==> src/rtl/serial_add_pkg.sv <==
`default_nettype none
// ============================================================================
//  Module   : serial_add_pkg
//  Purpose  : Shared definitions for the serial carry-lookahead adder:
//             FSM state encodings and the default operand width.
//  Ports    : none (package)
//  Revision : 1.0 - initial release
// ============================================================================
package serial_add_pkg;

   // Default operand width; must be even and at least 2.
   localparam int c_default_width = 16;

   typedef logic [1:0] state_t;

   localparam logic [1:0] c_idle = 2'b00;
   localparam logic [1:0] c_run  = 2'b01;
   localparam logic [1:0] c_done = 2'b10;

endpackage : serial_add_pkg
`default_nettype wire

==> src/rtl/cla2_slice.sv <==
`default_nettype none
// ============================================================================
//  Module   : cla2_slice
//  Purpose  : Combinational 2-bit carry-lookahead adder slice.
//  Ports    : a[1:0], b[1:0] - operand bits
//             ci             - carry in
//             s[1:0]         - sum bits
//             c1             - carry into bit 1 (used for overflow)
//             co             - carry out of bit 1
//  Revision : 1.0 - initial release
// ============================================================================
module cla2_slice (
   input  logic [1:0] a,
   input  logic [1:0] b,
   input  logic       ci,
   output logic [1:0] s,
   output logic       c1,
   output logic       co
);

   logic [1:0] w_g;
   logic [1:0] w_p;

   assign w_g = a & b;
   assign w_p = a ^ b;

   // Both carries are formed directly from generate/propagate terms.
   assign c1 = w_g[0] | (w_p[0] & ci);
   assign co = w_g[1] | (w_p[1] & c1);

   assign s[0] = w_p[0] ^ ci;
   assign s[1] = w_p[1] ^ c1;

endmodule : cla2_slice
`default_nettype wire

==> src/rtl/serial_cla_adder.sv <==
`default_nettype none
// ============================================================================
//  Module   : serial_cla_adder
//  Purpose  : Adds two WIDTH-bit operands plus carry-in, two bits per clock,
//             using a single 2-bit carry-lookahead slice. A result takes
//             WIDTH/2 RUN cycles; back-to-back starts from DONE are accepted.
//  Ports    : clk   - clock, rising edge
//             rst   - asynchronous active-high reset
//             start - add request, sampled in IDLE or DONE only
//             a, b  - operands, captured on the accepting edge
//             cin   - carry in, captured on the accepting edge
//             sum   - result (a+b+cin) mod 2^WIDTH
//             cout  - carry out of the MSB
//             ovf   - signed overflow
//             busy  - high while the add is in progress
//             done  - one-cycle result-valid pulse
//  Revision : 1.0 - initial release
// ============================================================================
module serial_cla_adder
   import serial_add_pkg::*;
#(
   parameter int WIDTH = c_default_width
) (
   input  logic             clk,
   input  logic             rst,
   input  logic             start,
   input  logic [WIDTH-1:0] a,
   input  logic [WIDTH-1:0] b,
   input  logic             cin,
   output logic [WIDTH-1:0] sum,
   output logic             cout,
   output logic             ovf,
   output logic             busy,
   output logic             done
);

   localparam int                 c_cnt_w     = $clog2(WIDTH / 2) + 1;
   localparam logic [c_cnt_w-1:0] c_last_step = c_cnt_w'(WIDTH / 2 - 1);

   state_t             r_state;
   logic [WIDTH-1:0]   r_a;
   logic [WIDTH-1:0]   r_b;
   logic [WIDTH-1:0]   r_sum;
   logic               r_carry;
   logic               r_cout;
   logic               r_ovf;
   logic [c_cnt_w-1:0] r_cnt;

   logic [1:0]         w_s;
   logic               w_c1;
   logic               w_c2;
   logic [WIDTH+1:0]   w_sum_cat;
   logic               w_accept;

   cla2_slice u_slice (
      .a  (r_a[1:0]),
      .b  (r_b[1:0]),
      .ci (r_carry),
      .s  (w_s),
      .c1 (w_c1),
      .co (w_c2)
   );

   // New slice bits enter at the MSB end; after WIDTH/2 shifts the first
   // slice computed has migrated down to bits [1:0]. Concatenation keeps the
   // shift legal for WIDTH=2.
   assign w_sum_cat = {w_s, r_sum};

   assign w_accept = start && ((r_state == c_idle) || (r_state == c_done));

   always_ff @(posedge clk or posedge rst) begin
      if (rst) begin
         r_state <= c_idle;
         r_a     <= '0;
         r_b     <= '0;
         r_sum   <= '0;
         r_carry <= 1'b0;
         r_cout  <= 1'b0;
         r_ovf   <= 1'b0;
         r_cnt   <= '0;
      end else begin
         case (r_state)
            c_run: begin
               r_sum   <= w_sum_cat[WIDTH+1:2];
               r_a     <= r_a >> 2;
               r_b     <= r_b >> 2;
               r_carry <= w_c2;
               r_cnt   <= r_cnt + 1'b1;
               if (r_cnt == c_last_step) begin
                  // Final slice holds the MSB: c1 is the carry into it.
                  r_cout  <= w_c2;
                  r_ovf   <= w_c1 ^ w_c2;
                  r_state <= c_done;
               end
            end
            default: begin
               // IDLE and DONE behave identically apart from the done flag.
               if (w_accept) begin
                  r_a     <= a;
                  r_b     <= b;
                  r_carry <= cin;
                  r_cnt   <= '0;
                  r_state <= c_run;
               end else begin
                  r_state <= c_idle;
               end
            end
         endcase
      end
   end

   assign sum  = r_sum;
   assign cout = r_cout;
   assign ovf  = r_ovf;
   assign busy = (r_state == c_run);
   assign done = (r_state == c_done);

endmodule : serial_cla_adder
`default_nettype wire

==> config.mk <==
export PLATFORM = asap7
export DESIGN_NAME = serial_cla_adder
export DESIGN_NICKNAME = d
export VERILOG_FILES = /design/src/rtl/serial_add_pkg.sv /design/src/rtl/cla2_slice.sv /design/src/rtl/serial_cla_adder.sv
export SDC_FILE = /design/constraint.sdc
export NUM_CORES = 1
export LEC_CHECK = 0
export ABC_CLOCK_PERIOD_IN_PS = 180
export BUFFER_PORTS_ARGS = -buffer_cell BUFx2_ASAP7_75t_R
export CAP_MARGIN = 5
export CORE_MARGIN = 1.5
export CORE_UTILIZATION = 45
export CORNER = BC
export CTS_BUF_LIST = BUFx4_ASAP7_75t_R
export DETAILED_ROUTE_END_ITERATION = 12
export PLACE_DENSITY = 0.68
export REMOVE_ABC_BUFFERS = 1
export SETUP_SLACK_MARGIN = 2.0
export SLEW_MARGIN = 20
export SYNTH_ARGS = -nofsm -noshare
export SYNTH_HDL_FRONTEND = slang
export SYNTH_SLANG_ARGS = --single-unit
==> constraint.sdc <==
# times in ps, capacitances in fF
create_clock -name clk -period 180 [get_ports clk]
set_input_delay 27 -clock clk [delete_from_list [all_inputs] [get_ports clk]]
set_output_delay 27 -clock clk [all_outputs]
set_load 2 [all_outputs]
After elaboration in Yosys (flattened, before gate mapping)
Cells that the tools add are included.
{ "word_totals": {"word_cells": 38, "in_bits": 36, "output_inout_bits": 20, "ff_bits": 57} }
{ "op_classes": {"bitwise": 9, "n_addsub": 1, "eq_ne": 4, "reduce_logical": 5, "muxes": 11} }
{ "ops": {"columns": ["operator", "count"], "rows": [
  ["2-to-1 mux 16 bit", 4],
  ["2-to-1 mux 4 bit", 2],
  ["adder 4 x 1 -> 4 bit, second input constant", 1],
  ["equality test 4 x 3 -> 1 bit, second input constant", 1],
  ["2-to-1 mux 2 bit", 2],
  ["2-to-1 mux 1 bit", 3],
  ["bitwise XOR 1 bit", 3],
  ["AND 1 bit", 2],
  ["AND 2 bit", 1],
  ["equality test 2 x 1 -> 1 bit, second input constant", 1],
  ["equality test 2 bit, second input constant", 1],
  ["logical NOT 2 bit", 1],
  ["!= test 2 x 1 -> 1 bit, second input constant", 1],
  ["bitwise OR 1 bit", 2],
  ["AND reduction 2 bit", 1],
  ["nonzero test 2 bit", 1],
  ["bitwise XOR 2 bit", 1],
  ["logical AND 1 bit", 1],
  ["logical OR 1 bit", 1]
]} }

Depth between registers and ports, before layout
Gate-level depths: netlist of the first run.
{ "depth": {"depth_word": 6, "ltp_mapped": 7, "ltp_nobuf": 7} }

By module
A second synthesis of the first run with hierarchy kept.
{ "hier_totals": {"cells_unflattened": 260, "area_unflattened_um2": 40.416} }
{ "modules_own_cells": {"columns": ["mod", "cells_per_inst", "n_inst", "area_per_inst_um2"], "rows": [
  ["serial_cla_adder", 254, 1, 39.716],
  ["cla2_slice", 6, 1, 0.700]
]} }

Worst setup path before layout of the first run
Ideal clock, no wire load.
{ "synth_path": {"path_type": "reg2reg", "startpoint": "register r_b[0]", "endpoint": "register r_ovf (netlist: ovf)", "required_time_ps": 174.8, "path_slack_ps": -1.6, "arrival_time_ps": 176.4, "period_less_slack_ps": 181.6, "path_stages_with_launch": 8, "setup_ps": 5.2, "cell_sequence": "DFFASRHQNx1 -> INVx1 -> FAx1 -> INVx1 -> FAx1 -> XOR2x2 -> OR5x1 -> OA21x2"} }
{ "synth_between": {"elab_chain_cells": 6, "elab_cells_between_ends": 7, "classes_between": "bitwise (7)"} }
{ "synth_lines": {"columns": ["item", "line_no", "source"], "rows": [
  ["from (decl)", "serial_cla_adder.sv:42", "logic [WIDTH-1:0] r_b;"],
  ["from (signal assigned)", "serial_cla_adder.sv:86", "r_b <= r_b >> 2;"],
  ["bitwise XOR 2 bit", "cla2_slice.sv:25", "assign w_p = a ^ b;"],
  ["AND 1 bit", "cla2_slice.sv:28", "assign c1 = w_g[0] | (w_p[0] & ci);"],
  ["bitwise OR 1 bit (*)", "cla2_slice.sv:28", null],
  ["AND 1 bit", "cla2_slice.sv:29", "assign co = w_g[1] | (w_p[1] & c1);"],
  ["bitwise OR 1 bit", "cla2_slice.sv:29", null],
  ["bitwise XOR 1 bit (*)", "serial_cla_adder.sv:92", "r_ovf <= w_c1 ^ w_c2;"],
  ["to (signal assigned)", "serial_cla_adder.sv:92", null],
  ["to (decl)", "serial_cla_adder.sv:46", "logic r_ovf;"]
]} }
Every way passes the cells marked *; elsewhere a longest branch is shown, timed or not.
A chain may end at the register's enable or synchronous reset.

Worst setup path after layout of the first run
{ "layout_path": {"startpoint": "register r_state[0]", "endpoint": "output busy"} }
{ "layout_between": {"elab_chain_cells": 1} }
{ "layout_lines": {"columns": ["item", "line_no", "source"], "rows": [
  ["from (decl)", "serial_cla_adder.sv:40", "state_t r_state;"],
  ["from (signal assigned)", "serial_cla_adder.sv:73", "r_state <= c_idle;"],
  ["from (signal assigned)", "serial_cla_adder.sv:93", "r_state <= c_done;"],
  ["from (signal assigned)", "serial_cla_adder.sv:103", "r_state <= c_run;"],
  ["equality test 2 x 1 -> 1 bit", "serial_cla_adder.sv:115", "assign busy = (r_state == c_run);"],
  ["to (decl)", "serial_cla_adder.sv:33", "output logic busy,"]
]} }
Every way passes these cells.

==> metrics.md, run 1 <==
| Metric | Value |
|---|---|
| Outcome | finished with violations |
| Violated checks | setup timing |
| Internal power | ~0.0017 W |
| Top-count cell post-synth | INVx1 |
| Clk sinks | 57 |
| Final min period | around 180 ps |
| Die area | 156 µm² |
| Achievable Freq | 5420 MHz |
| Largest net degree at the start of global routing | 58 |
| Share of layout cells above drive strength 1 | 0.406 |
| Slew at the pin closest to its max-slew limit | around 81 ps |
| Synthesized cell area | 40.4 µm² |
| Via count | 2973 |
| Nature of the critical path endpoint | output port |
| Remaining DRCs | 0 |
| CTS buffer count | 9 |
| Initial Util | 0.466 |
| 1st-iter DRT viols | 149 |
| WP depth | 6 |
| Setup slack after layout | -4.41 ps |
| Cells after synthesis | 259 |
| Largest cells by area after synthesis | DFFASRHQNx1 (54%), AO221x2 (11%), AND3x1 (7.1%) |
| Kind of critical path | reg2out |
| Top delay family on crit path | buffers and inverters |
| Cell repeated most along the worst path | BUFx6f |
| Core area | 86.8 µm² |
| Final WL | 812 µm |
| R2r endpoint | ovf$_DFFE_PP0P_ |
| Pwr per Cell Area | 50200 mW/mm² |
| Hold/Removal Path Class | in2async |
| Post-synth cell types | 28 |
| Crit-path cells | BUFx3, INVx5, NAND2x2, INVx4, BUFx6f, BUFx6f |
| CP peak stage delay | ~44 ps |
| CTS clk-pin slew, worst paths | approximately 15 ps |
| CP Max Fanout | 2 |
| Startpoint types | register |
| First-pass GRT wire length | about 1300 µm |
| Most frequent cells after synthesis | INVx1 (58), DFFASRHQNx1 (57), AND3x1 (33) |
| Ys Warns | 1 |
| Area share of the largest cell type after synthesis | 0.535 |
| RSZ-0062 raised after global routing | true |
| WL M2 | 296 µm |
| Placed Cells | 434 |
| Crit path buffers/inverters | 5 |
| CTS H-tree lvls | 3 |
| Origin of the critical flop-to-flop path | r_b[0]$_DFFE_PP0P_ |
| RePlAce Congestion | 0.523 |
| Worst Path Required | 153 ps |
| Total grt overflow | 0 |
| GRT Util Overall | 0.0647 |
| Maximum VDD drop | 12.4 mV |
| Ports | 56 |
| DR WL M3 | around 380 µm |
| Dpl hpwl | 546 µm |
| Die Wd | approximately 12 µm |
| WL M4 | approximately 110 µm |
| Root Driver | BUFx4 |
| LEAKAGE | 23.3 nW |
| Reg2reg setup slack | -4 ps |
| R2R cell count | 7 |
| PortBufs | 55 |
| Max-slew violation count | 0 |
| #FFs+latches synth | 57 |
| Crit path max-delay cell type | DFFASRHQNx1 |
| Net count, final | 431 |
| Clk buf depth | 2 |
| Tcrit/Tclk final | 1.02 |
| Vias in the first global route | 2780 |
| Async set-reset flop share out of synthesis | 1.00 |
| Worst path arrival time | 157 ps |
| Max-cap violation count | 0 |
| Final Skew | 2.84 ps |
| Final setup TNS | -7.95 ps |
| Area leader, netlist | DFFASRHQNx1 |
| Clk pwr share | 0.123 |
| Avg Cell Area, Syn | between 0.15 and 0.2 µm² |
| Final Hold Vio Count | 0 |
| # diodes | 0 |
| Switching power | between 0.0009 and 0.001 W |
| Post-detailed-route wirelength per cell | 1.75 µm |
| Slew HR | 0.747 |
| Final ANT Viol Nets | 0 |
| Combinational share of power | 0.535 |
| Final Non-Filler Cells | 465 |
| Switch share | 0.357 |
| 1st-pass router iterations | 5 |
| Worst-skew pair later-pin latency | 45 ps |
| Flop pwr share | 0.342 |
| Final setup fails | 2 |
| Post-synthesis sequential area ratio | 0.535 |
| Via/cell ratio | 6.39 |
| Layout area overhead | 28.0% |
| CTS tree | built |
| Site Rows | 34 |
| Die H | 12.5 µm |
| Synth Flop Type | DFFASRHQNx1 |
worst max path at each step:
stage | from | to
3_3_place_gp | r_b[0]$_DFFE_PP0P_ | ovf$_DFFE_PP0P_
2_1_floorplan | r_state[0]$_DFFE_PP0P_ | r_a[0]$_DFFE_PP0P_
6_report | r_state[0]$_DFFE_PP0P_ | busy
5_1_grt | r_state[0]$_DFFE_PP0P_ | busy
3_5_place_dp | r_b[0]$_DFFE_PP0P_ | ovf$_DFFE_PP0P_
4_1_cts | r_a[0]$_DFFE_PP0P_ | ovf$_DFFE_PP0P_
worst min-delay path, delay by kind of cell:
family / cells / cell delay [ps]
buf+inv: 3 / 44
final cells by class:
class / count / area (µm²)
Clock buffer: 10 / 1.02
Inverter: 61 / 2.84
Timing Repair Buffer: 87 / 7.36
Multi-Input combinational cell: 120 / 14.1
Tie cell: 57 / 2.49
Clock inverter: 5 / 0.306
Tap cell: 68 / 1.98
Sequential cell: 57 / 21.6
Fill cell: 491 / 35.0
power by group through the flow:
| stage | sequential (W) | combinational [W] | clock [W] |
|---|---|---|---|
| 2_1_floorplan | 0.000946 | 0.000929 | 0 |
| 3_3_place_gp | 0.000906 | 0.00126 | 0 |
| 3_5_place_dp | 0.000909 | 0.00127 | 0 |
| 4_1_cts | 0.000888 | 0.00137 | 0.000319 |
| 5_1_grt | 0.000901 | 0.00146 | 0.000333 |
| 6_report | 0.000889 | 0.00139 | 0.000318 |
repair_timing:
item | CTS | global route
endpoints found under the hold margin | 5 | 0
setup buffers | 8 | 3
pin swaps | 5 | 3
gates resized for setup | 15 | 1
cloned | 0 | 1
endpoints found under the setup margin | 3 | 4
hold buffers | 5 | 0
through the flow:
stage	cell area, µm²	hold slack, ps	total power [W]	setup slack, ps	utilization
floorplan	40.9	28.4	0.00188	-90.8	-
global placement	48.6	39.7	0.00217	-1.61	0.561
detailed placement	48.6	39.8	0.00218	-3.78	0.561
CTS	51.6	4.47	0.00258	-3.31	0.595
global route	51.7	3.19	0.00269	-10.1	0.596
finish	51.7	3.63	0.00260	-4.41	0.596
placed cells by master (no fill, tap or decap):
| cell | synthesis | layout |
|---|---|---|
| AO32x1 | 4 | 4 |
| XOR2x2 | 1 | 1 |
| INVx4 | 1 | 2 |
| BUFx3 | 5 | 20 |
| OA31x2 | 1 | 1 |
| OA21x2 | 17 | 17 |
| BUFx2 | 10 | 58 |
| AO221x2 | 28 | 28 |
| OAI21x1 | 1 | 1 |
| AO21x1 | 2 | 2 |
| NOR2x1 | 1 | 1 |
| OR3x1 | 16 | 16 |
| AND2x4 | 0 | 1 |
| BUFx6f | 5 | 7 |
| NOR3x1 | 1 | 1 |
| AO221x1 | 1 | 1 |
| NAND2x2 | 2 | 2 |
| AND3x1 | 33 | 33 |
| INVx2 | 0 | 6 |
| TIEHIx1 | 1 | 57 |
| FAx1 | 2 | 2 |
| AO31x2 | 2 | 2 |
| BUFx4 | 0 | 11 |
| AND4x1 | 1 | 1 |
| AOI21x1 | 2 | 2 |
| OR5x1 | 2 | 2 |
| INVx3 | 1 | 1 |
| BUFx12f | 0 | 1 |
| AND2x2 | 3 | 2 |
| DFFASRHQNx1 | 57 | 57 |
| INVx1 | 58 | 56 |
| INVx5 | 1 | 1 |
flip-flops by register name (all words and copies together) (netlist names):
signal	count
sum	16
r_b	16
r_a	16
r_cnt	4
cout	1
ovf	1
r_carry	1
r_state	2
logic make-up (layout without fill, tap and decap cells):
group / Yosys count / in the layout / share of synthesized area
buf+inv: 81 / 163 / 0.116
simple gates: 59 / 59 / 0.134
compound gates: 58 / 58 / 0.199
flops: 57 / 57 / 0.535
fa+ha+maj: 2 / 2 / 0.0101
other cells: 1 / 57 / 0.00108
xor+xnor: 1 / 1 / 0.00397
metal layers:
metal,part of all wire,global-route usage,vias up
M6,0,0,0
M3,0.46,0.121,183
M1,-,-,1089
M2,0.36,0.142,1671
M4,0.14,0.0331,30
M5,0.036,0.0233,0
M7,0,0,-
Note: power is estimated with default switching activity, not from simulation.
==> run 2: changes to the inputs <==
--- a/config.mk
+++ b/config.mk
@@ -5,7 +5,7 @@
 export SDC_FILE = /design/constraint.sdc
 export NUM_CORES = 1
 export LEC_CHECK = 0
-export ABC_CLOCK_PERIOD_IN_PS = 180
+export ABC_CLOCK_PERIOD_IN_PS = 210
 export BUFFER_PORTS_ARGS = -buffer_cell BUFx2_ASAP7_75t_R
 export CAP_MARGIN = 5
 export CORE_MARGIN = 1.5
@@ -13,7 +13,7 @@
 export CORNER = BC
 export CTS_BUF_LIST = BUFx4_ASAP7_75t_R
 export DETAILED_ROUTE_END_ITERATION = 12
-export PLACE_DENSITY = 0.68
+export PLACE_DENSITY = 0.66
 export REMOVE_ABC_BUFFERS = 1
 export SETUP_SLACK_MARGIN = 2.0
 export SLEW_MARGIN = 20
==> constraint.sdc (replaced) <==
# times in ps, capacitances in fF
create_clock -name clk -period 210 [get_ports clk]
set_input_delay 31.5 -clock clk [delete_from_list [all_inputs] [get_ports clk]]
set_output_delay 31.5 -clock clk [all_outputs]
set_load 2 [all_outputs]
==> metrics.md, run 2 (synthesis gave the netlist of run 1 again) <==
| Metric | Value |
|---|---|
| Outcome | complete, no violations |
| GRT Util Overall | 0.0629 (-0.00183) |
| Maximum VDD drop | 11.4 mV (-7.9%) |
| Via/cell ratio | 6.25 (-2.3%) |
| Clk buf depth | 2 (unchanged) |
| # diodes | 0 (unchanged) |
| Core area | 86.8 µm² (unchanged) |
| Root Driver | BUFx4 |
| CP peak stage delay | 57 ps (+13 ps) |
| Largest net degree at the start of global routing | 36 (-38%) |
| Pwr per Cell Area | 41800 mW/mm² (-17%) |
| Crit-path cells | BUFx3, NAND2x2, OA21x2, AO221x2 |
| Dpl hpwl | 540 µm (-1.2%) |
| Top delay family on crit path | compound AO/OA/AOI/OAI gates |
| Worst Path Required | 240 ps (+87 ps) |
| Post-detailed-route wirelength per cell | 1.67 µm (-4.2%) |
| Initial Util | 0.466 (unchanged) |
| Nature of the critical path endpoint | register |
| Layout area overhead | 24.2% |
| Remaining DRCs | 0 (unchanged) |
| Via count | 2831 (-4.8%) |
| Final WL | 758 µm (-6.7%) |
| Total grt overflow | 0 (unchanged) |
| Startpoint types | register |
| Final setup TNS | 0 ps (+7.95 ps) |
| Commonest non-fill, non-tap cells in the layout | BUFx2 (59), INVx1 (58), DFFASRHQNx1 (57), TIEHIx1 (57), AND3x1 (33) |
| Fillers | 486 (-1.0%) |
| Commonest non-fill, non-tap cell in the layout | BUFx2 |
| Crit path max-delay cell type | DFFASRHQNx1 |
| Worst-skew pair later-pin latency | 45 ps (about the same) |
| Clk sinks | 57 (unchanged) |
| CP Max Fanout | 35 (+33) |
| Slew at the pin closest to its max-slew limit | 110 ps (+28.6 ps) |
| Placed Cells | 426 (-1.8%) |
| CTS buffer count | 9 (unchanged) |
| Die area | 156 µm² (unchanged) |
| Dpl ws | 21.6 ps (+25.4 ps) |
| Final Non-Filler Cells | 453 (-2.6%) |
| Final Skew | 2.98 ps (+0.138 ps) |
| Final Hold Vio Count | 0 (unchanged) |
| 1st-pass router iterations | 4 (-1) |
| Vias in the first global route | 2580 (-7.2%) |
| Tcrit/Tclk final | 0.981 |
| Kind of critical path | reg2reg |
| Net count, final | 418 (-3.0%) |
| Share of layout cells above drive strength 1 | 0.382 (-0.0237) |
| Max-slew violation count | 0 (unchanged) |
| Achievable Freq | 4850 MHz |
| LEAKAGE | 22.0 nW (-5.8%) |
| Max-cap violation count | 0 (unchanged) |
| Final setup fails | 0 (-2) |
| Die H | 12.5 µm (unchanged) |
| Ports | 56 (unchanged) |
| Site Rows | 34 (unchanged) |
| Setup slack after layout | 3.97 ps (+8.38 ps) |
| CTS tree | built |
| Slew HR | 0.657 (-0.0895) |
| RePlAce Congestion | 0.536 (+2.6%) |
| Final ANT Viol Nets | 0 (unchanged) |
| First-pass GRT wire length | 1240 µm (-4.2%) |
| RSZ-0062 raised after global routing | true |
| Crit path buffers/inverters | 1 (-4) |
| CTS clk-pin slew, worst paths | 15 ps (about the same) |
| PortBufs | 55 (unchanged) |
| CTS H-tree lvls | 3 (unchanged) |
| Die Wd | 12.5 µm (unchanged) |
| Hold/Removal Path Class | in2reg |
| 1st-iter DRT viols | 144 (-3.4%) |
| Final min period | 206 ps |
| Worst path arrival time | 236 ps (+79 ps) |
run 2: routing by layer:
metal	vias up	part of all wire	wire length (µm)	GRT usage
M1	1064	-	-	-
M2	1555	0.37	281	0.143
M3	182	0.45	343	0.113
M4	30	0.14	104	0.0362
M5	0	0.037	28	0.0196
M6	0	0	0	0
M7	-	0	0	0
run 2: cell type report:
class	instances	area (µm²)	share of cell area
Clock inverter	7	0.452	0.00901
Tap cell	68	1.98	0.0395
Timing Repair Buffer	73	5.76	0.115
Timing Repair inverter	1	0.0583	0.00116
Multi-Input combinational cell	120	14.0	0.280
Inverter	61	2.83	0.0564
Sequential cell	57	21.6	0.431
Tie cell	57	2.49	0.0497
Clock buffer	9	0.919	0.0183
run 2: timing repair:
item | in CTS | in global routing
gates resized for setup | 3 | 1
hold buffers | 0 | 4
endpoints found under the hold margin | 0 | 4
setup buffers | 3 | 3
pin swaps | 0 | 1
cloned | 1 | 0
setup endpoints to repair | 2 | 2
run 2: worst min-delay path, delay by kind of cell:
family | cells | cell delay, ps
simple gates | 1 | 9
compound gates | 1 | 6
buf+inv | 1 | 13
run 2: path summary, 6_finish.rpt:
check                                  startpoint                endpoint  slack [ps]  depth (start not counted)
min in group asynchronous                     rst      r_a[7]$_DFFE_PP0P_          10                          2
hold / removal                              start  r_state[0]$_DFFE_PP0P_           4                          3
hold reg to reg               sum[15]$_DFFE_PP0P_     sum[15]$_DFFE_PP0P_          40                          1
setup reg to reg           r_state[0]$_DFFE_PP0P_      r_a[0]$_DFFE_PP0P_           4                          4
setup / recovery           r_state[0]$_DFFE_PP0P_      r_a[0]$_DFFE_PP0P_           4                          4
max in group asynchronous                     rst     sum[15]$_DFFE_PP0P_         141                          3
run 2: power breakdown:
part	leakage [nW]	switching (W)	internal [W]	total, W
clock network	0.962	0.000158	0.000115	0.000273
registers	6.60	0.0000827	0.000680	0.000763
logic	14.4	0.000532	0.000531	0.00106
run 2: through the flow:
step                power (W)  hold WS, ps  area, µm²   util
finish                0.00210         4.17       50.1  0.578
CTS                   0.00208        0.240       49.6  0.571
global route          0.00218         3.94       50.1  0.578
detailed placement    0.00180         40.2       47.7  0.550
global placement      0.00178         39.4       47.7  0.550
floorplan             0.00161         32.9       40.9      -
==> run 3: changes to the inputs <==
==> constraint.sdc (replaced) <==
# times in ps, capacitances in fF
create_clock -name clk -period 210 [get_ports clk]
set_input_delay 31.5 -clock clk [delete_from_list [all_inputs] [get_ports clk]]
set_output_delay 31.5 -clock clk [all_outputs]
set_load 10 [all_outputs]
==> metrics.md, run 3 (synthesis gave the netlist of run 1 again) <==
| Metric | Value |
|---|---|
| Site Rows | 34 (unchanged) |
| Core area | 86.8 µm² (unchanged) |
| Net count, final | 416 (-0.48%) |
| Maximum VDD drop | 12.5 mV (+9.4%) |
| PortBufs | 55 (unchanged) |
| RePlAce Congestion | 0.535 (-0.19%) |
| CTS H-tree lvls | 3 (unchanged) |
| Via count | 2813 (-0.64%) |
| Worst Path Required | 179 ps (-62 ps) |
| Top delay family on crit path | flip-flops |
| Final Non-Filler Cells | 450 (-0.66%) |
| Final Skew | 3.01 ps (+0.0302 ps) |
| Nature of the critical path endpoint | output port |
| CTS clk-pin slew, worst paths | 15 ps (about the same) |
| Final ANT Viol Nets | 0 (unchanged) |
| Via/cell ratio | 6.25 (about the same) |
| Commonest non-fill, non-tap cell in the layout | INVx1 |
| Tcrit/Tclk final | 0.969 (-0.0123) |
| Hold/Removal Path Class | in2reg |
| CP Max Fanout | 18 (-49%) |
| WL M2 | 288 µm (+2.5%) |
| Final Hold Vio Count | 0 (unchanged) |
| Clk buf depth | 2 (unchanged) |
| Flop pwr share | 0.333 (-0.031) |
| GRT Util Overall | 0.0610 (-0.00188) |
| Final setup TNS | 0 ps (unchanged) |
| Switch share | 0.415 (+0.0467) |
| Max-slew violation count | 0 (unchanged) |
| CTS tree | built |
| 1st-pass router iterations | 3 (-1) |
| Clk sinks | 57 (unchanged) |
| Placed Cells | 427 (+0.23%) |
| Kind of critical path | reg2out |
| 1st-iter DRT viols | 174 (+21%) |
| Clk pwr share | 0.113 (-0.017) |
| Root Driver | BUFx4 |
| Vias in the first global route | 2559 (-0.81%) |
| DR WL M3 | 332 µm (-3.2%) |
| Combinational share of power | 0.554 (+0.047) |
| Dpl hpwl | 531 µm (-1.5%) |
| Switching power | 0.000948 W (+23%) |
| First-pass GRT wire length | 1200 µm (-3.5%) |
| Power, Total | 0.00229 W (+8.9%) |
| RSZ-0062 raised after global routing | false |
| Slew HR | 0.600 (-0.0570) |
| CP peak stage delay | 60 ps (+3 ps) |
| Pwr per Cell Area | 45700 mW/mm² (+9.3%) |
| Crit path buffers/inverters | 3 (+2) |
| # diodes | 0 (unchanged) |
| Remaining DRCs | 0 (unchanged) |
| Final setup fails | 0 (unchanged) |
| Die area | 156 µm² (unchanged) |
| Die Wd | 12.5 µm (unchanged) |
| Worst path arrival time | 172 ps (-64 ps) |
| Final hold slack | 2.07 ps (-2.10 ps) |
| Slew at the pin closest to its max-slew limit | 128 ps (+18.2 ps) |
| Crit-path cells | INVx4, BUFx12f, AND2x2, BUFx4f |
| Max-cap violation count | 0 (unchanged) |
| Die H | 12.5 µm (unchanged) |
| Layout area overhead | 23.7% |
| Ports | 56 (unchanged) |
| Outcome | complete, no violations |
| Internal power | 0.00134 W (+0.85%) |
| Crit path max-delay cell type | DFFASRHQNx1 |
| Share of layout cells above drive strength 1 | 0.377 (-0.00485) |
| Startpoint types | register |
| LEAKAGE | 21.8 nW (-0.94%) |
| Post-detailed-route wirelength per cell | 1.66 µm (-0.66%) |
| Largest net degree at the start of global routing | 58 (+61%) |
| Final min period | 203 ps (-2.59 ps) |
| WL M4 | 98 µm (-5.8%) |
| Commonest non-fill, non-tap cells in the layout | INVx1 (58), DFFASRHQNx1 (57), TIEHIx1 (57), BUFx2 (56), AND3x1 (33) |
| CTS buffer count | 9 (unchanged) |
| Achievable Freq | 4920 MHz (+1.3%) |
| Total grt overflow | 0 (unchanged) |
| Worst-skew pair later-pin latency | 45 ps (about the same) |
| Final WL | 748 µm (-1.3%) |
| Initial Util | 0.466 (unchanged) |
run 3: per-stage QoR:
stage,cell area [µm²],util,setup WS [ps]
6_report,50.0,0.576,6.56
5_1_grt,50.0,0.576,1.65
4_1_cts,49.4,0.570,1.15
3_5_place_dp,47.7,0.550,21.1
3_3_place_gp,47.7,0.550,22.8
2_1_floorplan,40.9,-,-60.8
run 3: path summary, 6_finish.rpt:
check	from	end	slack [ps]	depth (start not counted)
hold reg to reg	sum[14]$_DFFE_PP0P_	sum[14]$_DFFE_PP0P_	39	1
min in group asynchronous	rst	sum[5]$_DFFE_PP0P_	23	3
setup reg to reg	r_state[0]$_DFFE_PP0P_	r_b[1]$_DFFE_PP0P_	12	5
hold / removal	a[15]	r_a[15]$_DFFE_PP0P_	2	2
max in group asynchronous	rst	r_cnt[0]$_DFFE_PP0P_	157	3
setup / recovery	r_state[1]$_DFFE_PP0P_	done	7	4
run 3: power by group through the flow:
stage                     sequential, W  combinational [W]  clock (W)
after CTS                      0.000760            0.00125   0.000260
after global placement         0.000776            0.00121          0
after global routing           0.000767            0.00132   0.000274
final                          0.000760            0.00127   0.000259
after floorplan                0.000811           0.000986          0
after detailed placement       0.000778            0.00122          0
run 3: what timing repair did:
| action | 4_1_cts | 5_1_grt |
|---|---|---|
| setup endpoints to repair | 2 | 2 |
| pin swaps | 1 | 0 |
| hold endpoints to repair | 1 | 2 |
| hold buffers | 1 | 2 |
| resized for setup | 4 | 5 |
| setup buffers | 3 | 2 |
run 3: worst register-to-register path, delay by kind of cell (launching register included):
family,cells,stage delay (ps)
compound gates,2,93
buf+inv,3,47
flops,1,43
run 3: final cells by class:
| class | instances | area, µm² |
|---|---|---|
| tap | 68 | 1.98 |
| clock buffer | 9 | 0.919 |
| fill | 474 | 36.8 |
| sequential | 57 | 21.6 |
| clock inverter | 6 | 0.350 |
| tie | 57 | 2.49 |
| inverter | 61 | 2.81 |
| multi-input combinational | 120 | 14.0 |
| timing repair buffer | 72 | 5.74 |
run 3: routing by layer:
metal,track usage,vias to the layer above,part of all wire
M7,0,-,0
M6,0,0,0
M5,0.0220,0,0.037
M4,0.0357,28,0.13
M3,0.109,171,0.44
M2,0.136,1555,0.39
M1,-,1059,-
